This design was run with modified .lib files in place of the original ASAP7 PDK's. Gate delays, capacitances and power were changed (see the excerpt below), so these are not the results of the original ASAP7. The PDK's .lef, .gds and wire RC files are unchanged.

[config.mk]
export PLATFORM = asap7
export DESIGN_NAME = alu_serial_n
export DESIGN_NICKNAME = d
export VERILOG_FILES = /design/src/rtl/alu_pkg.sv /design/src/rtl/alu_digit.sv /design/src/rtl/alu_serial_n.sv
export SDC_FILE = /design/constraint.sdc
export NUM_CORES = 1
export LEC_CHECK = 0
export ABC_AREA = 1
export BUFFER_PORTS_ARGS = -buffer_cell BUFx3_ASAP7_75t_R
export CORE_ASPECT_RATIO = 0.9
export CORE_UTILIZATION = 50
export CORNER = TC
export CTS_CLUSTER_SIZE = 20
export DETAILED_ROUTE_END_ITERATION = 12
export HOLD_SLACK_MARGIN = 15.0
export PLACE_DENSITY = 0.81
export SLEW_MARGIN = 5
export SYNTH_ARGS = -nofsm -noshare
export SYNTH_HDL_FRONTEND = slang
export SYNTH_HIERARCHICAL = 1
export SYNTH_MINIMUM_KEEP_SIZE = 0
export SYNTH_SLANG_ARGS = --single-unit
export TC_NLDM_LIB_FILES = /design/modified/asap7sc7p5t_AO_RVT_TT_nldm_211120.lib /design/modified/asap7sc7p5t_INVBUF_RVT_TT_nldm_220122.lib /design/modified/asap7sc7p5t_OA_RVT_TT_nldm_211120.lib /design/modified/asap7sc7p5t_SIMPLE_RVT_TT_nldm_211120.lib /design/modified/asap7sc7p5t_SEQ_RVT_TT_nldm_220123.lib
[constraint.sdc]
# times in ps, capacitances in fF
create_clock -name clk -period 1220 [get_ports clk]
set_clock_uncertainty 10 [all_clocks]
set_input_delay 244 -clock clk [delete_from_list [all_inputs] [get_ports clk]]
set_output_delay 244 -clock clk [all_outputs]
set_load 0.5 [all_outputs]
[src/rtl/alu_pkg.sv]
// Shared opcode and FSM encodings for the serial ALU and its digit slice.
package alu_pkg;

  localparam logic [2:0] OP_ADD  = 3'b000;
  localparam logic [2:0] OP_SUB  = 3'b001;
  localparam logic [2:0] OP_AND  = 3'b010;
  localparam logic [2:0] OP_OR   = 3'b011;
  localparam logic [2:0] OP_XOR  = 3'b100;
  localparam logic [2:0] OP_NOR  = 3'b101;
  localparam logic [2:0] OP_PASS = 3'b110;
  localparam logic [2:0] OP_NOT  = 3'b111;

  typedef enum logic [1:0] {
    S_IDLE = 2'b00,
    S_BUSY = 2'b01,
    S_DONE = 2'b10
  } state_t;

endpackage

[src/rtl/alu_digit.sv]
// One DIGIT-wide ALU slice: ripple add over the digit plus bitwise logic ops.
module alu_digit
  import alu_pkg::*;
#(
  parameter int DIGIT = 1
) (
  input  logic [DIGIT-1:0] x,
  input  logic [DIGIT-1:0] y,
  input  logic [2:0]       op,
  input  logic             ci,
  output logic [DIGIT-1:0] r,
  output logic             co,
  output logic             c_top
);

  logic c_rip;

  always_comb begin
    r     = '0;
    co    = 1'b0;
    c_top = ci;
    c_rip = ci;
    case (op)
      // SUB arrives with y already inverted and ci=1, so it shares the adder
      OP_ADD, OP_SUB: begin
        for (int i = 0; i < DIGIT; i++) begin
          if (i == DIGIT - 1) c_top = c_rip;
          r[i]  = x[i] ^ y[i] ^ c_rip;
          c_rip = (x[i] & y[i]) | (x[i] & c_rip) | (y[i] & c_rip);
        end
        co = c_rip;
      end
      OP_AND:  r = x & y;
      OP_OR:   r = x | y;
      OP_XOR:  r = x ^ y;
      OP_NOR:  r = ~(x | y);
      OP_PASS: r = x;
      OP_NOT:  r = ~x;
      default: r = '0;
    endcase
  end

endmodule

[src/rtl/alu_serial_n.sv]
// Digit-serial ALU: WIDTH-bit operands processed DIGIT bits per clock, valid/ready on both sides.
//   state  | meaning
//   S_IDLE | in_ready high, waiting for an operand/opcode
//   S_BUSY | shifting digits through the slice, cnt counts digits done
//   S_DONE | out_valid high, result held until out_ready
module alu_serial_n
  import alu_pkg::*;
#(
  parameter int WIDTH = 8,
  parameter int DIGIT = 1
) (
  input  logic             clk,
  input  logic             rst_n,
  input  logic             in_valid,
  output logic             in_ready,
  input  logic [WIDTH-1:0] in_x,
  input  logic [WIDTH-1:0] in_y,
  input  logic [2:0]       sel,
  output logic             out_valid,
  input  logic             out_ready,
  output logic [WIDTH-1:0] sum,
  output logic             carry,
  output logic             overflow,
  output logic             zero,
  output logic             negative
);

  localparam int N     = WIDTH / DIGIT;
  localparam int CNT_W = (N > 1) ? $clog2(N) : 1;

  if ((WIDTH % DIGIT) != 0 || WIDTH < 2) begin : g_bad_param
    $error("alu_serial_n: WIDTH must be >= 2 and a multiple of DIGIT");
  end

  state_t           state_q, state_d;
  logic [CNT_W-1:0] cnt_q;
  logic [WIDTH-1:0] x_q, y_q, res_q;
  logic             chain_q;
  logic [2:0]       op_q;

  logic [DIGIT-1:0] d_r;
  logic             d_co, d_ctop;
  logic             last, is_arith;
  logic [WIDTH+DIGIT-1:0] res_cat;
  logic [WIDTH-1:0] res_shift;

  alu_digit #(.DIGIT(DIGIT)) u_digit (
    .x     (x_q[DIGIT-1:0]),
    .y     (y_q[DIGIT-1:0]),
    .op    (op_q),
    .ci    (chain_q),
    .r     (d_r),
    .co    (d_co),
    .c_top (d_ctop)
  );

  assign last      = (cnt_q == CNT_W'(N - 1));
  assign is_arith  = (op_q == OP_ADD) || (op_q == OP_SUB);
  assign res_cat   = {d_r, res_q};
  assign res_shift = res_cat[WIDTH+DIGIT-1:DIGIT];
  assign in_ready  = (state_q == S_IDLE);
  assign out_valid = (state_q == S_DONE);

  always_comb begin
    state_d = state_q;
    case (state_q)
      S_IDLE:  if (in_valid)  state_d = S_BUSY;
      S_BUSY:  if (last)      state_d = S_DONE;
      S_DONE:  if (out_ready) state_d = S_IDLE;
      default: state_d = S_IDLE;
    endcase
  end

  always_ff @(posedge clk or negedge rst_n) begin
    if (!rst_n) begin
      state_q  <= S_IDLE;
      cnt_q    <= '0;
      x_q      <= '0;
      y_q      <= '0;
      res_q    <= '0;
      chain_q  <= 1'b0;
      op_q     <= OP_ADD;
      sum      <= '0;
      carry    <= 1'b0;
      overflow <= 1'b0;
      zero     <= 1'b0;
      negative <= 1'b0;
    end else begin
      state_q <= state_d;
      case (state_q)
        S_IDLE: begin
          if (in_valid) begin
            x_q   <= in_x;
            op_q  <= sel;
            cnt_q <= '0;
            res_q <= '0;
            if (sel == OP_SUB) begin
              y_q     <= ~in_y;
              chain_q <= 1'b1;
            end else begin
              y_q     <= in_y;
              chain_q <= 1'b0;
            end
          end
        end
        S_BUSY: begin
          x_q     <= x_q >> DIGIT;
          y_q     <= y_q >> DIGIT;
          res_q   <= res_shift;
          chain_q <= d_co;
          cnt_q   <= cnt_q + 1'b1;
          // Flags come from the final digit; carry into the MSB is the slice's c_top
          if (last) begin
            sum      <= res_shift;
            carry    <= is_arith & d_co;
            overflow <= is_arith & (d_ctop ^ d_co);
            zero     <= (res_shift == '0);
            negative <= res_shift[WIDTH-1];
          end
        end
        default: ;
      endcase
    end
  end

endmodule

[asap7_excerpts/config.mk]
# Some lines of asap7/config.mk
# The design's config.mk overrides what is set with ?=.
export DONT_USE_CELLS          = *x1p*_ASAP7* *xp*_ASAP7*
export DONT_USE_CELLS          += SDF* ICG*
export MIN_ROUTING_LAYER       ?= M2
export MIN_CLK_ROUTING_LAYER   ?= M4
export MAX_ROUTING_LAYER       ?= M7
[asap7_excerpts/tech.lef]
# Some lines of asap7/lef/asap7_tech_1x_201209.lef
LAYER M2
  TYPE ROUTING ;
  DIRECTION HORIZONTAL ;
  WIDTH 0.018 ;
  PITCH 0.045 0.036 ;
END M2
LAYER M3
  TYPE ROUTING ;
  DIRECTION VERTICAL ;
  PITCH 0.036 ;
  WIDTH 0.018 ;
END M3
LAYER M4
  TYPE ROUTING ;
  DIRECTION HORIZONTAL ;
  PITCH 0.048 ;
  WIDTH 0.024 ;
END M4
LAYER M5
  TYPE ROUTING ;
  DIRECTION VERTICAL ;
  PITCH 0.048 ;
  WIDTH 0.024 ;
END M5
LAYER M6
  TYPE ROUTING ;
  DIRECTION HORIZONTAL ;
  PITCH 0.064 ;
  WIDTH 0.032 ;
END M6
LAYER M7
  TYPE ROUTING ;
  DIRECTION VERTICAL ;
  PITCH 0.064 ;
  WIDTH 0.032 ;
  TYPE ROUTING ;
  DIRECTION VERTICAL ;
END M7
# Some lines of asap7/lef/asap7sc7p5t_28_R_1x_220121a.lef
SITE asap7sc7p5t
  CLASS CORE ;
  SIZE 0.054 BY 0.270 ;
END asap7sc7p5t
[asap7_excerpts/setRC.tcl]
# Some lines of asap7/setRC.tcl
# kohm/um and fF/um, for estimates until the routed wires are extracted.
set_layer_rc -layer M2 -resistance 4.62311E-02 -capacitance 1.84542E-01
set_layer_rc -layer M3 -resistance 3.63251E-02 -capacitance 1.53955E-01
set_layer_rc -layer M4 -resistance 2.03083E-02 -capacitance 1.89434E-01
set_layer_rc -layer M5 -resistance 1.93005E-02 -capacitance 1.71593E-01
set_layer_rc -layer M6 -resistance 1.18619E-02 -capacitance 1.76146E-01
set_layer_rc -layer M7 -resistance 1.25311E-02 -capacitance 1.47030E-01
set_wire_rc -signal -resistance 3.23151E-02 -capacitance 1.73323E-01
set_wire_rc -clock -resistance 5.13971E-02 -capacitance 1.44549E-01
[asap7_excerpts/modified/cells.lib]
/* modified .lib (not the original values) */
/* An excerpt, not the whole library; the values are the modified ones that the flow read. It holds,
   for a selection of cell families, the type with the most instances after synthesis of run 1. It
   also covers part of the worst setup path after synthesis of run 1. Delay tables are given for
   some arcs of that path, cut to the rows and columns near its slews and loads. The other tables
   are samples, cut to their first index points. All files have the units and conditions of the
   first. Everything else is left out. */
/* /design/modified/asap7sc7p5t_AO_RVT_TT_nldm_211120.lib (modified) */
library (asap7sc7p5t_AO_RVT_TT_nldm_211120) {
  delay_model : table_lookup;
  capacitive_load_unit (1,ff);
  leakage_power_unit : "1pW";
  time_unit : "1ps";
  voltage_unit : "1V";
  nom_voltage : 0.7;
  lu_table_template (delay_template_7x7_x1) {
    variable_1 : input_net_transition;
    variable_2 : total_output_net_capacitance;
  }
  cell (AO21x1_ASAP7_75t_R) {
    area : 0.08748;
    leakage_power () {
      value : 201.413;
    }
    pin (Y) {
      direction : output;
      function : "(A1 * A2) + (B)";
      timing () {
        related_pin : "A1";
        timing_sense : positive_unate;
        timing_type : combinational;
        cell_rise (delay_template_7x7_x1) {
          index_1 ("5, 10");
          index_2 ("0.72, 1.44");
          values ( \
            "19.6893, 23.5539", \
            "20.9976, 24.8603" \
          );
        }
      }
    }
    pin (A1) {
      direction : input;
      capacitance : 0.817357;
      rise_capacitance : 0.817357;
      fall_capacitance : 0.804794;
    }
    pin (A2) {
      direction : input;
      capacitance : 0.837929;
      rise_capacitance : 0.837929;
      fall_capacitance : 0.837327;
    }
    pin (B) {
      direction : input;
      capacitance : 0.838983;
      rise_capacitance : 0.82983;
      fall_capacitance : 0.838983;
    }
  }
}
/* /design/modified/asap7sc7p5t_INVBUF_RVT_TT_nldm_220122.lib (modified) */
library (asap7sc7p5t_INVBUF_RVT_TT_nldm_211120) {
  lu_table_template (delay_template_7x7_x1) {
    variable_1 : input_net_transition;
    variable_2 : total_output_net_capacitance;
  }
  cell (BUFx2_ASAP7_75t_R) {
    area : 0.0729;
    leakage_power () {
      value : 253.752;
    }
    pin (Y) {
      direction : output;
      function : "A";
      timing () {
        related_pin : "A";
        timing_sense : positive_unate;
        timing_type : combinational;
        cell_rise (delay_template_7x7_x1) {
          index_1 ("5, 10");
          index_2 ("1.44, 2.88");
          values ( \
            "20.7383, 24.7986", \
            "22.9152, 26.8902" \
          );
        }
      }
    }
    pin (A) {
      direction : input;
      capacitance : 0.59305;
      rise_capacitance : 0.59305;
      fall_capacitance : 0.592995;
    }
  }
  cell (INVx1_ASAP7_75t_R) {
    area : 0.04374;
    leakage_power () {
      value : 94.1322;
    }
    pin (Y) {
      direction : output;
      function : "!A";
    }
    pin (A) {
      direction : input;
      capacitance : 0.675722;
      rise_capacitance : 0.675722;
      fall_capacitance : 0.675415;
    }
  }
  cell (INVx3_ASAP7_75t_R) {
    area : 0.0729;
    pin (Y) {
      direction : output;
      function : "!A";
      timing () {
        related_pin : "A";
        timing_sense : negative_unate;
        timing_type : combinational;
        cell_rise (delay_template_7x7_x1) {
          index_1 ("5, 10");
          index_2 ("11.52, 23.04");
          values ( \
            "27.3796, 49.1144", \
            "29.9818, 51.8218" \
          );
        }
      }
    }
    pin (A) {
      direction : input;
      capacitance : 1.92588;
      rise_capacitance : 1.92466;
      fall_capacitance : 1.92588;
    }
  }
}
/* /design/modified/asap7sc7p5t_OA_RVT_TT_nldm_211120.lib (modified) */
library (asap7sc7p5t_OA_RVT_TT_nldm_211120) {
  lu_table_template (delay_template_7x7_x1) {
    variable_1 : input_net_transition;
    variable_2 : total_output_net_capacitance;
  }
  power_lut_template (power_template_7x7_x1) {
    variable_1 : input_transition_time;
    variable_2 : total_output_net_capacitance;
  }
  cell (OAI21x1_ASAP7_75t_R) {
    area : 0.11664;
    leakage_power () {
      value : 324.997;
    }
    pin (Y) {
      direction : output;
      function : "(!A1 * !A2) + (!B)";
      timing () {
        related_pin : "A2";
        timing_sense : negative_unate;
        timing_type : combinational;
        cell_rise (delay_template_7x7_x1) {
          index_1 ("20, 40, 80, 160");
          index_2 ("0.72, 1.44, 2.88");
          values ( \
            "14.583, 17.725, 23.5418", \
            "18.304, 22.0543, 28.7455", \
            "23.5926, 28.1708, 36.5889", \
            "30.8965, 37.1664, 47.8887" \
          );
        }
      }
      internal_power () {
        related_pin : "B";
        when : "(!A1 * A2)";
        rise_power (power_template_7x7_x1) {
          index_1 ("5, 10, 20");
          index_2 ("0.72, 1.44");
          values ( \
            "0.187009, 0.189017", \
            "0.181562, 0.185199", \
            "0.179194, 0.180258" \
          );
        }
      }
    }
    pin (A1) {
      direction : input;
      capacitance : 1.47949;
      rise_capacitance : 1.47949;
      fall_capacitance : 1.45908;
    }
    pin (A2) {
      direction : input;
      capacitance : 1.26682;
      rise_capacitance : 1.26682;
      fall_capacitance : 1.26672;
    }
    pin (B) {
      direction : input;
      capacitance : 1.66342;
      rise_capacitance : 1.66057;
      fall_capacitance : 1.66342;
    }
  }
}
/* /design/modified/asap7sc7p5t_SIMPLE_RVT_TT_nldm_211120.lib (modified) */
library (asap7sc7p5t_SIMPLE_RVT_TT_nldm_211120) {
  lu_table_template (delay_template_7x7_x1) {
    variable_1 : input_net_transition;
    variable_2 : total_output_net_capacitance;
  }
  power_lut_template (power_template_7x7_x1) {
    variable_1 : input_transition_time;
    variable_2 : total_output_net_capacitance;
  }
  cell (AND2x2_ASAP7_75t_R) {
    area : 0.08748;
    leakage_power () {
      value : 280.1;
    }
    pin (Y) {
      direction : output;
      function : "(A * B)";
      timing () {
        related_pin : "A";
        timing_sense : positive_unate;
        timing_type : combinational;
        cell_rise (delay_template_7x7_x1) {
          index_1 ("5, 10, 20");
          index_2 ("1.44, 2.88");
          values ( \
            "30.8059, 36.4865", \
            "32.7262, 38.3896", \
            "36.386, 42.0397" \
          );
        }
      }
    }
    pin (A) {
      direction : input;
      capacitance : 0.66699;
      rise_capacitance : 0.66699;
      fall_capacitance : 0.648742;
    }
    pin (B) {
      direction : input;
      capacitance : 0.726324;
      rise_capacitance : 0.725914;
      fall_capacitance : 0.726324;
    }
  }
  cell (NAND2x1_ASAP7_75t_R) {
    area : 0.08748;
    leakage_power () {
      value : 162.399;
    }
    pin (Y) {
      direction : output;
      function : "(!A) + (!B)";
      timing () {
        related_pin : "A";
        timing_sense : negative_unate;
        timing_type : combinational;
        cell_rise (delay_template_7x7_x1) {
          index_1 ("5, 10");
          index_2 ("0.72, 1.44, 2.88");
          values ( \
            "15.4619, 19.8785, 28.493", \
            "18.0178, 22.5795, 31.1651" \
          );
        }
      }
    }
    pin (A) {
      direction : input;
      capacitance : 1.40606;
      rise_capacitance : 1.40606;
      fall_capacitance : 1.35464;
    }
    pin (B) {
      direction : input;
      capacitance : 1.40627;
      rise_capacitance : 1.40416;
      fall_capacitance : 1.40627;
    }
  }
  cell (NOR2x1_ASAP7_75t_R) {
    area : 0.08748;
    leakage_power () {
      value : 213.363;
    }
    pin (Y) {
      direction : output;
      function : "(!A * !B)";
      timing () {
        related_pin : "B";
        timing_sense : negative_unate;
        timing_type : combinational;
        cell_fall (delay_template_7x7_x1) {
          index_1 ("20, 40");
          index_2 ("0.72, 1.44, 2.88");
          values ( \
            "12.9671, 16.4659, 22.0524", \
            "16.9589, 21.7276, 29.0868" \
          );
        }
      }
      internal_power () {
        related_pin : "B";
        rise_power (power_template_7x7_x1) {
          index_1 ("5, 10, 20");
          index_2 ("0.72, 1.44, 2.88");
          values ( \
            "0.209835, 0.213947, 0.216902", \
            "0.203182, 0.20951, 0.211265", \
            "0.198614, 0.201986, 0.205732" \
          );
        }
      }
    }
    pin (A) {
      direction : input;
      capacitance : 1.23167;
      rise_capacitance : 1.1854;
      fall_capacitance : 1.23167;
    }
    pin (B) {
      direction : input;
      capacitance : 1.25113;
      rise_capacitance : 1.25113;
      fall_capacitance : 1.24809;
    }
  }
  cell (NOR3x1_ASAP7_75t_R) {
    area : 0.16038;
    pin (Y) {
      direction : output;
      function : "(!A * !B * !C)";
      timing () {
        related_pin : "A";
        timing_sense : negative_unate;
        timing_type : combinational;
        cell_fall (delay_template_7x7_x1) {
          index_1 ("40, 80");
          index_2 ("11.52, 23.04");
          values ( \
            "62.509, 104.039", \
            "78.6058, 120.417" \
          );
        }
      }
    }
    pin (A) {
      direction : input;
      capacitance : 1.61848;
      rise_capacitance : 1.61848;
      fall_capacitance : 1.61469;
    }
    pin (B) {
      direction : input;
      capacitance : 1.5722;
      rise_capacitance : 1.50917;
      fall_capacitance : 1.5722;
    }
    pin (C) {
      direction : input;
      capacitance : 1.5193;
      rise_capacitance : 1.44962;
      fall_capacitance : 1.5193;
    }
  }
  cell (OR2x2_ASAP7_75t_R) {
    area : 0.08748;
    leakage_power () {
      value : 229.785;
    }
    pin (Y) {
      direction : output;
      function : "(A) + (B)";
      timing () {
        related_pin : "A";
        timing_sense : positive_unate;
        timing_type : combinational;
        cell_rise (delay_template_7x7_x1) {
          index_1 ("5, 10, 20");
          index_2 ("1.44, 2.88, 5.76");
          values ( \
            "35.1374, 41.5444, 53.0058", \
            "38.4877, 44.925, 56.3917", \
            "44.8827, 51.237, 62.6989" \
          );
        }
      }
    }
    pin (A) {
      direction : input;
      capacitance : 0.506717;
      rise_capacitance : 0.495458;
      fall_capacitance : 0.506717;
    }
    pin (B) {
      direction : input;
      capacitance : 0.520764;
      rise_capacitance : 0.520764;
      fall_capacitance : 0.519559;
    }
  }
  cell (TIEHIx1_ASAP7_75t_R) {
    area : 0.04374;
    leakage_power () {
      value : 1.39416;
    }
    pin (H) {
      direction : output;
      function : "1";
    }
  }
  cell (XNOR2x2_ASAP7_75t_R) {
    area : 0.16038;
    leakage_power () {
      value : 286.21;
    }
    pin (Y) {
      direction : output;
      function : "(A * B) + (!A * !B)";
      timing () {
        related_pin : "A";
        timing_sense : positive_unate;
        timing_type : combinational;
        when : "B";
        cell_rise (delay_template_7x7_x1) {
          index_1 ("5, 10, 20");
          index_2 ("1.44, 2.88");
          values ( \
            "40.6663, 47.5293", \
            "42.8104, 49.6725", \
            "46.9853, 53.8247" \
          );
        }
      }
    }
    pin (A) {
      direction : input;
      capacitance : 1.41035;
      rise_capacitance : 1.40417;
      fall_capacitance : 1.41035;
    }
    pin (B) {
      direction : input;
      capacitance : 1.3635;
      rise_capacitance : 1.3635;
      fall_capacitance : 1.21187;
    }
  }
}
/* /design/modified/asap7sc7p5t_SEQ_RVT_TT_nldm_220123.lib (modified) */
library (asap7sc7p5t_SEQ_RVT_TT_nldm_220123) {
  lu_table_template (delay_template_7x7) {
    variable_1 : input_net_transition;
    variable_2 : total_output_net_capacitance;
  }
  power_lut_template (passive_power_template_7x1) {
    variable_1 : input_transition_time;
  }
  cell (DFFASRHQNx1_ASAP7_75t_R) {
    area : 0.37908;
    leakage_power () {
      value : 409.748;
    }
    pin (QN) {
      direction : output;
      function : "IQN";
      timing () {
        related_pin : "CLK";
        timing_sense : non_unate;
        timing_type : rising_edge;
        cell_rise (delay_template_7x7) {
          index_1 ("5, 10");
          index_2 ("0.72, 1.44");
          values ( \
            "74.3647, 81.8853", \
            "76.8655, 84.3836" \
          );
        }
      }
    }
    pin (CLK) {
      direction : input;
      capacitance : 0.59714;
      rise_capacitance : 0.59714;
      fall_capacitance : 0.594814;
      internal_power () {
        when : "(!D * !RESETN * !SETN * !QN)";
        rise_power (passive_power_template_7x1) {
          index_1 ("5, 10");
          values ( \
            "0.149528, 0.1479" \
          );
        }
      }
    }
    pin (D) {
      direction : input;
      capacitance : 0.724566;
      rise_capacitance : 0.724566;
      fall_capacitance : 0.720794;
    }
    pin (RESETN) {
      direction : input;
      capacitance : 0.954329;
      rise_capacitance : 0.954329;
      fall_capacitance : 0.951148;
    }
    pin (SETN) {
      direction : input;
      capacitance : 1.39249;
      rise_capacitance : 1.38964;
      fall_capacitance : 1.39249;
    }
    ff (IQN,IQNN) {
      clear : "!SETN";
      clocked_on : "CLK";
      next_state : "!D";
      preset : "!RESETN";
    }
  }
}
(results with the modified .lib)
-- Word level (Yosys, flattened, before mapping)
Index checks and enable logic that the tools add are counted.
- bitwise operators: 14
- mux-type cells: 18
- $add $sub $neg: 1
- reduce and logical (&&, ||, !) cells: 10
- equality and inequality tests: 14
- operators with widths (cell ; count):
    8-bit case mux with 2 select lines ; 3
    8-bit two-way mux ; 4
    3-bit == test, second input constant ; 5
    8-bit logical NOT ; 1
    8-bit NOT ; 1
    1-bit case mux with 7 select lines ; 1
    3-bit by 1-bit == test with 1-bit output, second input constant ; 2
    3-bit by 2-bit == test with 1-bit output, second input constant ; 2
    2-bit two-way mux ; 3
    2-bit case mux with 3 select lines ; 1
    3-bit case mux with 2 select lines ; 1
    2-bit AND reduction ; 3
    1-bit AND ; 5
    2-bit != test, second input constant ; 2
    3-bit by 1-bit adder with 3-bit output, second input constant ; 1
    3-bit logical NOT ; 1
    1-bit two-way mux ; 3
    3-bit two-way mux ; 1
    1-bit bitwise OR ; 3
    3-bit AND reduction ; 1
    1-bit XOR ; 3
    2-bit by 1-bit == test with 1-bit output, second input constant ; 1
    2-bit == test, second input constant ; 1
    2-bit logical NOT ; 1
    6 further kinds ; 7
- output and inout bits: 14
- flip-flop bits (word level): 45
- input bits: 23

-- Logic depth before layout (Yosys ltp)
Gate-level depths: netlist of run 1.
- depth after elaboration: 6
- gate-level depth with buffers: 12
- gate-level depth less buffers: 11

-- Hierarchy
Netlist of run 1, hierarchy kept.
- by module, submodules not included (module ; area an instance (µm²) ; cells each ; times used ; sequential area each (µm²)):
    alu_serial_n ; 33.957 ; 240 ; 1 ; 16.300
    alu_digit ; 2.726 ; 29 ; 1 ; 0.000

-- Least setup slack after synthesis of run 1
Ideal clock, no wire load.
- kind: input to register
- start: in sel[0]
- end: reg y_q[0]
- setup time: 37.5 ps
- stages on the path: 5
- slack: 770.1 ps
- arrival: 402.4 ps
- path through: INVx3 -> NOR3x1 -> OAI21x1 -> NOR2x1 -> OAI21x1
- cells in the longest elaborated chain, start to end: 4
- RTL lines (item ; RTL line ; source):
    from (decl) ; alu_serial_n.sv:18 ; input logic [2:0] sel,
    3-bit by 1-bit == test with 1-bit output ; alu_serial_n.sv:97 ; if (sel == OP_SUB) begin
    8-bit two-way mux ; alu_serial_n.sv:97 ;
    8-bit two-way mux ; alu_serial_n.sv:92 ; if (in_valid) begin
    8-bit case mux with 2 select lines ; alu_serial_n.sv:90 ; case (state_q)
    to (signal assigned) ; alu_serial_n.sv:98 ; y_q <= ~in_y;
    to (signal assigned) ; alu_serial_n.sv:101 ; y_q <= in_y;
    to (signal assigned) ; alu_serial_n.sv:108 ; y_q <= y_q >> DIGIT;
    to (decl) ; alu_serial_n.sv:37 ; logic [WIDTH-1:0] x_q, y_q, res_q;
No other way between the ends. The select of a mux whose other input is x is not followed.
A chain may end at the register's enable or synchronous reset.

-- Final worst setup path of run 1
- start: reg state_q[1]
- end: out in_ready
- cells in the longest elaborated chain, start to end: 1
- RTL lines (item ; RTL line ; source):
    from (decl) ; alu_serial_n.sv:35 ; state_t state_q, state_d;
    from (signal assigned) ; alu_serial_n.sv:89 ; state_q <= state_d;
    2-bit logical NOT ; alu_serial_n.sv:61 ; assign in_ready = (state_q == S_IDLE);
    to (decl) ; alu_serial_n.sv:15 ; output logic in_ready,
No other way between the ends.

-- Cells and area after synthesis of run 1, for the excerpt's cell types
- instances and area (cell ; count ; area of all instances (µm²)):
    DFFASRHQNx1 ; 43 ; 16.300
    INVx1 ; 43 ; 1.881
    OAI21x1 ; 40 ; 4.666
    NOR2x1 ; 26 ; 2.274
    AO21x1 ; 23 ; 2.012
    NAND2x1 ; 19 ; 1.662
    NOR3x1 ; 9 ; 1.443
    AND2x2 ; 7 ; 0.612
    OR2x2 ; 7 ; 0.612
    BUFx2 ; 7 ; 0.510
    INVx3 ; 4 ; 0.292
    XNOR2x2 ; 1 ; 0.160
    TIEHIx1 ; 1 ; 0.044
    types not in the excerpt (14) ; 39 ; 4.214
    all cells ; 269 ; 36.683

-- Slew, load and delay along the worst setup path after synthesis of run 1
Ideal clock, no wire load.
- kind: input to register
- input arrival: 244.0 ps
- arc by arc (cell ; pins ; edges ; input slew (ps) ; fanout ; load capacitance (fF) ; cell delay (ps) ; arrival at the output (ps)):
    INVx3 ; A to Y ; fall to rise ; 0.0 ; 8 ; 12.18 ; 26.0 ; 270.0
    NOR3x1 ; A to Y ; rise to fall ; 53.7 ; 9 ; 11.77 ; 68.9 ; 338.9
    OAI21x1 ; A2 to Y ; fall to rise ; 99.3 ; 1 ; 1.25 ; 29.0 ; 368.0
    NOR2x1 ; B to Y ; rise to fall ; 34.0 ; 1 ; 1.27 ; 19.1 ; 387.1
    OAI21x1 ; A2 to Y ; fall to rise ; 23.7 ; 1 ; 0.72 ; 15.3 ; 402.4
- arrival: 402.4 ps
- required time: 1172.5 ps
- slack: 770.1 ps

(results with the modified .lib)
==> summary.md, run 1 <==
| Metric | Value |
|---|---|
| DP HPWL | roughly 440 um |
| I/O Pins | 37 |
| IO buf count | 36 |
| Clock Latency Late Sink | ~73 ps |
| Simple-Gate Fraction of Synth Area | 0.1912 |
| Final period utilization | 0.5088 |
| Placed Area | roughly 42 sq um |
| XOR/XNOR Fraction of Synth Area | 0.004372 |
| Fin nets | between 300 and 400 |
| WL final | approximately 580 um |
| Hold Crit Class | flip-flop to flip-flop |
| Initial core utilization | 0.5226 |
| Post-Syn Area | between 30 and 40 sq um |
| Setup slack, reg-to-reg | between 600 and 700 ps |
| Cts hold-fix bufs | 0 |
| RePlAce Congestion | 0.5779 |
| Max-cap violation count | 0 |
| Largest family of logic cells by synthesized area | compound AO/OA/AOI/OAI gates |
| CP Capture Type | primary output |
| Tmin final | slightly above 600 ps |
| Final Setup Violations | 0 |
| Post-synthesis compound-gate area fraction | 0.2659 |
| Multi-input gate area | approximately 17 sq um |
| Register area | around 16 sq um |
| Final ANT Viol Nets | 0 |
| Status | finished clean |
| Slew at the pin closest to its max-slew limit | between 200 and 250 ps |
| Yosys warns | 33 |
| Crit path kind | flip-flop to primary output |
| Vias | between 2000 and 2500 |
| Sum Neg Setup Slack | 0 ps |
| Post-CTS setup buffers | 0 |
| Clock sinks | 43 |
| Register area share after synthesis | 0.4444 |
| Htree depth | 2 |
| # diodes | 0 |
| Overall global routing resource usage | 0.06741 |
| Synth unique cells | 27 |
| Die Ht | slightly above 10 um |
| Avg Cell Area, Syn | around 0.14 sq um |
| Clock slew at reported path FFs | a little under 60 ps |
| Initial DRC Count | 72 |
| Global-route wire length before repair | 996 um |
| Adder-cell area share of the yosys netlist | 0 |
| Slew HR | 0.2250 |
| Proportion of layout cells with a drive suffix above 1 | 0.2332 |
| Power per cell area | around 4600 nW/um^2 |
| Cts repair resizes | 0 |
| Total power | approximately 0.20 mW |
| Final Instance Area | between 40 and 50 sq um |
| Max IR drop VDD | around 1400 uV |
| Per-cell routed wire length | 1.451 um |
| Layout fillers | 384 |
| Core Region | roughly 70 sq um |
| Full die area | approximately 110 sq um |
| Worst-path maximum fanout | 11 |
| DRT Pass-1 Iters | 4 |
| Root buffer cell | BUFx2 |
| LEAKAGE | a little over 50 nW |
| GR Overflow Total | 0 |
| CTS tree | built |
| Die Width | 11.03 um |
| DRC | 0 |
| Area grow syn2layout | 17.21% |
| Max-slew violations | 0 |
| Clock Tree Buf Depth | 2 |
| WP data arrival | approximately 370 ps |
| Cell Rows | 29 |
| Avg Vias per Cell | 6.005 |
| Max Freq | between 1500 and 2000 MHz |
| TritonCTS Buffers | 5 |
| Mapped Cells | about 270 |
| Largest net degree at the start of global routing | 44 |
| Final Hold Fails | 0 |
| Crit path launch type | flip-flop |
| Number of global-route vias before repair | roughly 2300 |
| RSZ-0062 raised after global routing | no |
| CP Data Required Time | just under 1000 ps |
| Flops & latches, synth | 43 |
-- cell type report --
class                   count  share of cell area
clock buffers               6             0.01085
flip-flops and latches     43              0.3791
well taps                  58             0.03934
inverters                  48             0.05188
repair buffers             38             0.07731
multi-input cells         163              0.3937
clock inverters             2            0.004069
tie cells                  43             0.04374
-- worst max-delay path, cell delays in order (launching register included) --
cell and delay [ps]:
DFFASRHQNx1 163, INVx1 65, NOR2x1 30, BUFx3 33
-- cells in the final DEF, fill, tap and decap left out --
cell type    instances
INVx1               43
OA21x2               9
NOR3x1               9
TIEHIx1             43
INVx2                1
AO21x1              23
AND2x2               7
INVx3                5
AO21x2               1
AO32x1               8
BUFx2                5
AOI21x1              4
NAND2x1             19
DFFASRHQNx1         43
NOR2x2               1
INVx5                1
AO22x1               1
AND3x1               2
NOR2x1              26
OR3x1                1
OA211x2              2
OAI21x1             40
BUFx3               38
OA22x2               1
XNOR2x2              1
BUFx4                1
OR2x2                7
OAI22x1              1
-- routing by layer --
metal	part of all wire	wire length (um)	track usage
M4	0.095	55	0.02554
M6	0	0	0
M2	0.37	218	0.1462
M7	0	0	0
M3	0.50	291	0.1391
M5	0.031	18	0.01765
-- Yosys cell counts, drive strengths merged --
cell,number,area share
TIEHI,1,0.0012
OR3,1,0.0024
NOR3,9,0.039
OA21,9,0.025
AO32,8,0.025
AO21,24,0.058
OR2,7,0.017
BUF,14,0.032
AND2,7,0.017
OAI22,1,0.0040
AOI21,4,0.013
INV,48,0.061
OA211,2,0.0064
OAI21,40,0.13
NAND2,19,0.045
AO22,1,0.0036
NOR2,27,0.066
XNOR2,1,0.0044
AND3,2,0.0048
OA22,1,0.0040
DFFASRHQN,43,0.44
-- path summary, 6_finish.rpt --
| path | endpoint | cells past startpoint | start |
|---|---|---|---|
| setup / recovery | in_ready | 3 | state_q[1]$_DFFE_PN0P_ |
| hold / removal | chain_q$_DFFE_PN0P_ | 1 | chain_q$_DFFE_PN0P_ |
| setup reg to reg | sum[0]$_DFFE_PN0P_ | 4 | state_q[1]$_DFFE_PN0P_ |
| hold reg to reg | chain_q$_DFFE_PN0P_ | 1 | chain_q$_DFFE_PN0P_ |
| max in group asynchronous | op_q[1]$_DFFE_PN0P_ | 1 | rst_n |
| min in group asynchronous | sum[6]$_DFFE_PN0P_ | 1 | rst_n |
-- cells by family (layout without fill, tap and decap cells) --
group,count (synthesis),in the layout
AO/OA/AOI/OAI,90,90
AND/OR/NAND/NOR,72,72
other,1,43
buffers and inverters,62,94
XOR/XNOR,1,1
flip-flops,43,43
-- metrics by stage --
stage	util	instances	hold WS, ps	setup slack, ps
floorplan	-	311	71.07	770.1
global placement	0.6034	393	73.14	686.5
detailed placement	0.6034	393	75.22	675.0
CTS	0.6126	401	72.53	598.9
global route	0.6126	401	75.50	587.0
finish	0.6126	401	72.23	599.3
-- sequential cells by signal, indices dropped and copies added (netlist names) --
| register | count |
|---|---|
| carry | 1 |
| chain_q | 1 |
| cnt_q | 3 |
| op_q | 3 |
| overflow | 1 |
| res_q | 7 |
| state_q | 2 |
| sum | 8 |
| x_q | 8 |
| y_q | 8 |
| zero | 1 |
-- power by group --
group          internal, mW  switching [mW]  leakage (nW)
Clock               0.00374          0.0168          1.23
Combinational        0.0365          0.0863          40.3
Sequential           0.0364          0.0193          10.0
(Power assumes the default switching activity.)
==> run 2, diff against run 1 <==
--- a/config.mk
+++ b/config.mk
@@ -5,7 +5,7 @@
 export SDC_FILE = /design/constraint.sdc
 export NUM_CORES = 1
 export LEC_CHECK = 0
-export ABC_AREA = 1
+export ABC_AREA = 0
 export BUFFER_PORTS_ARGS = -buffer_cell BUFx3_ASAP7_75t_R
 export CORE_ASPECT_RATIO = 0.9
 export CORE_UTILIZATION = 50
@@ -13,7 +13,7 @@
 export CTS_CLUSTER_SIZE = 20
 export DETAILED_ROUTE_END_ITERATION = 12
 export HOLD_SLACK_MARGIN = 15.0
-export PLACE_DENSITY = 0.81
+export PLACE_DENSITY = 0.84
 export SLEW_MARGIN = 5
 export SYNTH_ARGS = -nofsm -noshare
 export SYNTH_HDL_FRONTEND = slang
==> constraint.sdc (replaced) <==
# times in ps, capacitances in fF
create_clock -name clk -period 570 [get_ports clk]
set_clock_uncertainty 10 [all_clocks]
set_input_delay 114 -clock clk [delete_from_list [all_inputs] [get_ports clk]]
set_output_delay 114 -clock clk [all_outputs]
set_load 0.5 [all_outputs]
(results with the modified .lib)
==> run 2 against run 1 <==
Net effect:
- utilization decreased by 0.050 points
- hold slack got worse by 35 ps
- global-route usage grew 0.20 points
- sequential power grew 120%
- sequential share of layout area is 3.1 points higher
- critical path type unchanged
- highest routed layer unchanged
==> summary.md, run 2 <==
| Metric | Value |
|---|---|
| Status | finished clean |
| Post-Syn Area | 33.59 sq um (-8.4%) |
| Per-cell routed wire length | 1.570 um (+8.2%) |
| Initial core utilization | 0.5175 (-0.005123) |
| CP Data Required Time | 446 ps (-520 ps) |
| Post-CTS setup buffers | 0 (unchanged) |
| Layout fillers | 334 (-13%) |
| Initial DRC Count | 39 (-46%) |
| Crit-path cells | INVx1 > AND2x2 > BUFx3 |
| Main synth FF type | DFFASRHQNx1 |
| Crit path launch type | flip-flop |
| Root buffer cell | BUFx2 |
| Clock sinks | 43 (unchanged) |
| WL final | 548 um (-5.8%) |
| Fin nets | 316 (-13%) |
| Post-synth top area cell | DFFASRHQNx1 |
| # diodes | 0 (unchanged) |
| Yosys warns | 33 (unchanged) |
| Setup slack, reg-to-reg | 59 ps (-610 ps) |
| Crit path kind | flip-flop to primary output |
| CP max stage delay | 150 ps (-14 ps) |
| Hold slack | 37.57 ps (-34.66 ps) |
| Die Ht | 9.776 um (-3.4%) |
| DP HPWL | 397.5 um (-9.1%) |
| CP max stage cell | DFFASRHQNx1 |
| IO buf count | 36 (unchanged) |
| Overall global routing resource usage | 0.06944 (+0.002029) |
| R2R Path End | zero$_DFFE_PN0P_ |
| I/O Pins | 37 (unchanged) |
| GR Overflow Total | 0 (unchanged) |
| Core Region | 64.91 sq um (-7.5%) |
| Tmin final | ~540 ps |
| Cts repair resizes | 0 (unchanged) |
| Levels on crit path | 3 (unchanged) |
| Full die area | 104.0 sq um (-6.8%) |
| CP Capture Type | primary output |
| Fin cells | 349 (-13%) |
| Global-route wire length before repair | 956 um (-4.0%) |
| CTS tree | built |
| Largest net degree at the start of global routing | 44 (unchanged) |
| Avg Cell Area, Syn | 0.1541 sq um (+13%) |
| RSZ-0062 raised after global routing | no |
| Regs by FF count | sum (8), x_q (8), y_q (8) |
| Number of global-route vias before repair | 2217 (-3.8%) |
| Final Setup Violations | 0 (unchanged) |
| Max-slew violations | 0 (unchanged) |
| Slew at the pin closest to its max-slew limit | 259.9 ps (+11.88 ps) |
| Max IR drop VDD | 2371 uV (+71%) |
| Flops & latches, synth | 43 (unchanged) |
| Final Hold Fails | 0 (unchanged) |
| Avg Vias per Cell | 6.479 (+7.9%) |
| Multi-input gate area | 14.07 sq um (-17%) |
| Synth top area cells | DFFASRHQNx1 49%, INVx1 4.6%, AOI221x1 4.3% |
| Clock Tree Buf Depth | 2 (unchanged) |
| Final period utilization | 0.9472 |
| Final ANT Viol Nets | 0 (unchanged) |
| Vias | 2261 (-6.1%) |
| RePlAce Congestion | 0.5552 (-3.9%) |
| Power per cell area | 9629 nW/um^2 (+110%) |
| Max-cap violation count | 0 (unchanged) |
| Worst-path maximum fanout | 10 (-1) |
| Die Width | 10.64 um (-3.5%) |
| Cts hold-fix bufs | 0 (unchanged) |
| DRC | 0 (unchanged) |
| TritonCTS Buffers | 5 (unchanged) |
| Clock slew at reported path FFs | 54 ps (-5 ps) |
| Post-synth top area share | 0.4852 (+0.04089) |
| Placed cells | 342 (-13%) |
| Proportion of layout cells with a drive suffix above 1 | 0.2901 (+0.05687) |
| Async S/R FF share, synth | 1.000 (unchanged) |
| Count leader, synth | DFFASRHQNx1 |
| Max Freq | 1852 MHz |
| Slew HR | 0.1879 (-0.03711) |
| Htree depth | 2 (unchanged) |
| Cell family with most CP delay | flip-flops |
| Register area share after synthesis | 0.4852 (+0.04089) |
| Reg-to-Reg Start | y_q[0]$_DFFE_PN0P_ |
| Register area | 16.30 sq um (unchanged) |
| Area grow syn2layout | 18.27% |
| Cell Rows | 28 (-3.4%) |
| LEAKAGE | 42.12 nW (-18%) |
| WP data arrival | 416 ps (+49 ps) |
| Hold Crit Class | input pin to asynchronous set/reset pin |
| Sum Neg Setup Slack | 0 ps (unchanged) |
| Mapped Cells | 218 (-19%) |
| Buffers and inverters on the worst path | 2 (unchanged) |
| Critical Path Sink | out_valid |
| DRT Pass-1 Iters | 2 (-2) |
| Critical Path Source | state_q[1]$_DFFE_PN0P_ |
| Commonest cells after routing, fill and taps aside | 43 x DFFASRHQNx1, 43 x TIEHIx1, 42 x BUFx3, 35 x INVx1 |
| Final design utilization | 0.6121 (about the same) |
| Post-synth top cells | 43 x DFFASRHQNx1, 35 x INVx1, 11 x AND3x1, 11 x OA21x2 |
| Clock Latency Late Sink | 72 ps (-2 ps) |
| Synth unique cells | 33 (+22%) |
| Cells on worst reg2reg path | 8 (+4) |
-- run 2: cell count changes after synthesis, moves of 8 or more --
cell / delta
OAI21x1: -36
AND3x1: +9
XOR2x2: +8
NAND2x1: -10
AO21x1: -14
NOR3x1: -8
OR3x1: +8
NOR2x1: -22
INVx1: -8
-- run 2: cell type report --
cell class,count,area share
clock buffer,6,0.01211
clock inverter,1,0.001835
inverter,36,0.04073
multi-input combinational,122,0.3541
sequential,43,0.4103
tap,56,0.04110
tie,43,0.04734
timing repair buffer,42,0.09248
-- run 2: metrics by stage --
step	worst slack (ps)	power (mW)	area, sq um
finish	30.12	0.3826	39.73
detailed placement	70.15	0.3430	39.18
global route	12.74	0.4000	39.73
CTS	28.44	0.3827	39.73
global placement	76.99	0.3383	39.18
floorplan	97.11	0.3122	35.43
-- run 2: kinds of logic (layout without fill, tap and decap cells) --
logic type | after synthesis | after routing | share of synthesized area
compound gates | 63 | 63 | 0.2339
xor+xnor | 10 | 10 | 0.04861
fa+ha+maj | 1 | 1 | 0.003906
buf+inv | 52 | 85 | 0.09462
flops | 43 | 43 | 0.4852
other cells | 1 | 43 | 0.001302
simple gates | 48 | 48 | 0.1324
-- run 2: routing by layer --
metal / vias up / routed length [um] / GRT usage
M7: - / 0 / 0
M6: 0 / 0 / 0
M5: 0 / 30 / 0.03262
M4: 26 / 44 / 0.02206
M3: 131 / 267 / 0.1326
M2: 1259 / 204 / 0.1552
M1: 845 / - / -
-- run 2: power breakdown --
part	internal [mW]	leakage [nW]	switching, mW
registers	0.0816	10.4	0.0439
clock network	0.00712	1.03	0.0331
logic	0.0734	30.7	0.143
total	0.162	42.1	0.220
-- run 2: worst min path at each step --
stage,from,end,slack (ps),cells after the start
after floorplan,rst_n,carry$_DFFE_PN0P_,73,0
after global placement,x_q[2]$_DFFE_PN0P_,x_q[2]$_DFFE_PN0P_,77,1
after detailed placement,x_q[2]$_DFFE_PN0P_,x_q[2]$_DFFE_PN0P_,78,1
after CTS,sel[1],op_q[1]$_DFFE_PN0P_,39,2
after global routing,sel[1],op_q[1]$_DFFE_PN0P_,35,2
final,rst_n,sum[2]$_DFFE_PN0P_,38,1
==> run 3, diff against run 2 <==
--- a/config.mk
+++ b/config.mk
@@ -13,7 +13,7 @@
 export CTS_CLUSTER_SIZE = 20
 export DETAILED_ROUTE_END_ITERATION = 12
 export HOLD_SLACK_MARGIN = 15.0
-export PLACE_DENSITY = 0.84
+export PLACE_DENSITY = 0.82
 export SLEW_MARGIN = 5
 export SYNTH_ARGS = -nofsm -noshare
 export SYNTH_HDL_FRONTEND = slang
(results with the modified .lib)
==> run 3 against run 2 <==
Net effect:
- via count down 2.0%
- first-iteration DRC count up 5.1%
- critical path type unchanged
- worst setup slack improved by 25 ps
- fmax up 4.8%
- critical path depth grew 1
- critical endpoint unchanged
- final area up 0.22%
- sequential cell count stayed put
- wire length increased by 0.18%
- largest cell class unchanged
- non-clock buffer count is the same
- combinational power barely moved
- utilization rose by 0.13 points
- hold slack got worse by 0.37 ps
==> summary.md, run 3 (synthesis results as in run 2) <==
| Metric | Value |
|---|---|
| Register area | 16.30 sq um (unchanged) |
| GR Overflow Total | 0 (unchanged) |
| Initial DRC Count | 41 (+5.1%) |
| Final Setup Violations | 0 (unchanged) |
| Fin cells | 350 (+0.29%) |
| Crit path kind | flip-flop to primary output |
| WP data arrival | 391 ps (-25 ps) |
| Die Ht | 9.776 um (unchanged) |
| Clock slew at reported path FFs | 57 ps (+3 ps) |
| CP Capture Type | primary output |
| Max-cap violation count | 0 (unchanged) |
| Largest net degree at the start of global routing | 44 (unchanged) |
| Per-cell routed wire length | 1.569 um (-0.10%) |
| Regs by FF count | sum (8), x_q (8), y_q (8) |
| Worst-path maximum fanout | 17 (+7) |
| Max Freq | 1941 MHz (+4.8%) |
| Commonest cells after routing, fill and taps aside | 43 x DFFASRHQNx1, 43 x TIEHIx1, 42 x BUFx3, 35 x INVx1 |
| Max-slew violations | 0 (unchanged) |
| Placed cells | 342 (unchanged) |
| Cell Rows | 28 (unchanged) |
| CP Data Required Time | 446 ps (about the same) |
| I/O Pins | 37 (unchanged) |
| Hold Crit Class | input pin to asynchronous set/reset pin |
| LEAKAGE | 42.42 nW (+0.72%) |
| Post-CTS setup buffers | 0 (unchanged) |
| Power per cell area | 9647 nW/um^2 (+0.19%) |
| DRC | 0 (unchanged) |
| Die Width | 10.64 um (unchanged) |
| Status | finished clean |
| Min setup slack post-route | 54.89 ps (+24.77 ps) |
| Proportion of layout cells with a drive suffix above 1 | 0.2925 (+0.002415) |
| Cts hold-fix bufs | 0 (unchanged) |
| IO buf count | 36 (unchanged) |
| Initial core utilization | 0.5175 (unchanged) |
| Final design utilization | 0.6134 (+0.001348) |
| Vias | 2216 (-2.0%) |
| DRT Pass-1 Iters | 4 (+2) |
| Multi-input gate area | 14.07 sq um (unchanged) |
| Max IR drop VDD | 2514 uV (+6.0%) |
| Cts repair resizes | 0 (unchanged) |
| # diodes | 0 (unchanged) |
| TritonCTS Buffers | 5 (unchanged) |
| Final Hold Fails | 0 (unchanged) |
| CTS tree | built |
| WL final | 549 um (+0.18%) |
| Total power | 0.3841 mW (+0.41%) |
| Overall global routing resource usage | 0.06905 (-0.0003920) |
| Pre-CTS setup slack | 66.86 ps (-3.293 ps) |
| Global-route wire length before repair | 942 um (-1.5%) |
| Avg Vias per Cell | 6.331 (-2.3%) |
| Root buffer cell | BUFx2 |
| Slew HR | 0.2336 (+0.04572) |
| Tmin final | 515.1 ps (-24.77 ps) |
| RePlAce Congestion | 0.5563 (+0.20%) |
| Area grow syn2layout | 18.53% |
| Crit path launch type | flip-flop |
| Core Region | 64.91 sq um (unchanged) |
| Sum Neg Setup Slack | 0 ps (unchanged) |
| DP HPWL | 394.3 um (-0.81%) |
| Htree depth | 2 (unchanged) |
| Clock Tree Buf Depth | 2 (unchanged) |
| RSZ-0062 raised after global routing | no |
| Clock Latency Late Sink | 73 ps (about the same) |
| Final ANT Viol Nets | 0 (unchanged) |
| Cells on worst reg2reg path | 10 (+2) |
| Full die area | 104.0 sq um (unchanged) |
| Final period utilization | 0.9037 (-0.04345) |
| Layout fillers | 344 (+3.0%) |
| Clock sinks | 43 (unchanged) |
| Slew at the pin closest to its max-slew limit | 245.2 ps (-14.63 ps) |
| Number of global-route vias before repair | 2189 (-1.3%) |
| Fin nets | 316 (unchanged) |
## run 3: changes by cell type in the layout (fill, tap and decap cells not counted), sizes merged
cell / previous run / this run
INV: 37 / 38
## run 3: stage by stage
step / area (sq um) / hold slack, ps
after floorplan: 35.43 / 73.31
after global placement: 39.18 / 77.68
after detailed placement: 39.18 / 78.33
after CTS: 39.82 / 38.22
after global routing: 39.82 / 35.22
final: 39.82 / 37.20
## run 3: worst max-delay path: stages (launching register included)
cell	delay, ps
DFFASRHQNx1	94
BUFx3	54
INVx1	74
AND2x2	67
BUFx3	26
## run 3: worst paths after layout
path / startpoint / slack (ps) / to
max: state_q[1]$_DFFE_PN0P_ / 55 / out_valid
min: rst_n / 37 / sum[1]$_DFFE_PN0P_
max reg2reg: x_q[0]$_DFFE_PN0P_ / 57 / zero$_DFFE_PN0P_
min reg2reg: x_q[2]$_DFFE_PN0P_ / 75 / x_q[2]$_DFFE_PN0P_
max in group asynchronous: rst_n / 462 / carry$_DFFE_PN0P_
min in group clk: sel[1] / 39 / op_q[1]$_DFFE_PN0P_
## run 3: report_power, final
group | internal (mW) | total (mW) | switching, mW
clock network | 0.00780 | 0.0432 | 0.0354
logic | 0.0727 | 0.215 | 0.143
registers | 0.0816 | 0.126 | 0.0439
## run 3: area by class of cell
class / instances / area share
Sequential cell: 43 / 0.4094
Tie cell: 43 / 0.04724
Timing Repair Buffer: 42 / 0.09227
Tap cell: 56 / 0.04101
Clock buffer: 6 / 0.01208
Multi-Input combinational cell: 122 / 0.3534
Inverter: 36 / 0.04064
Clock inverter: 2 / 0.004028
## run 3: metal layers
layer | wire (um) | GRT usage
M2 | 194 | 0.1539
M3 | 271 | 0.1308
M4 | 53 | 0.02521
M5 | 29 | 0.03063
M6 | 0 | 0
M7 | 0 | 0
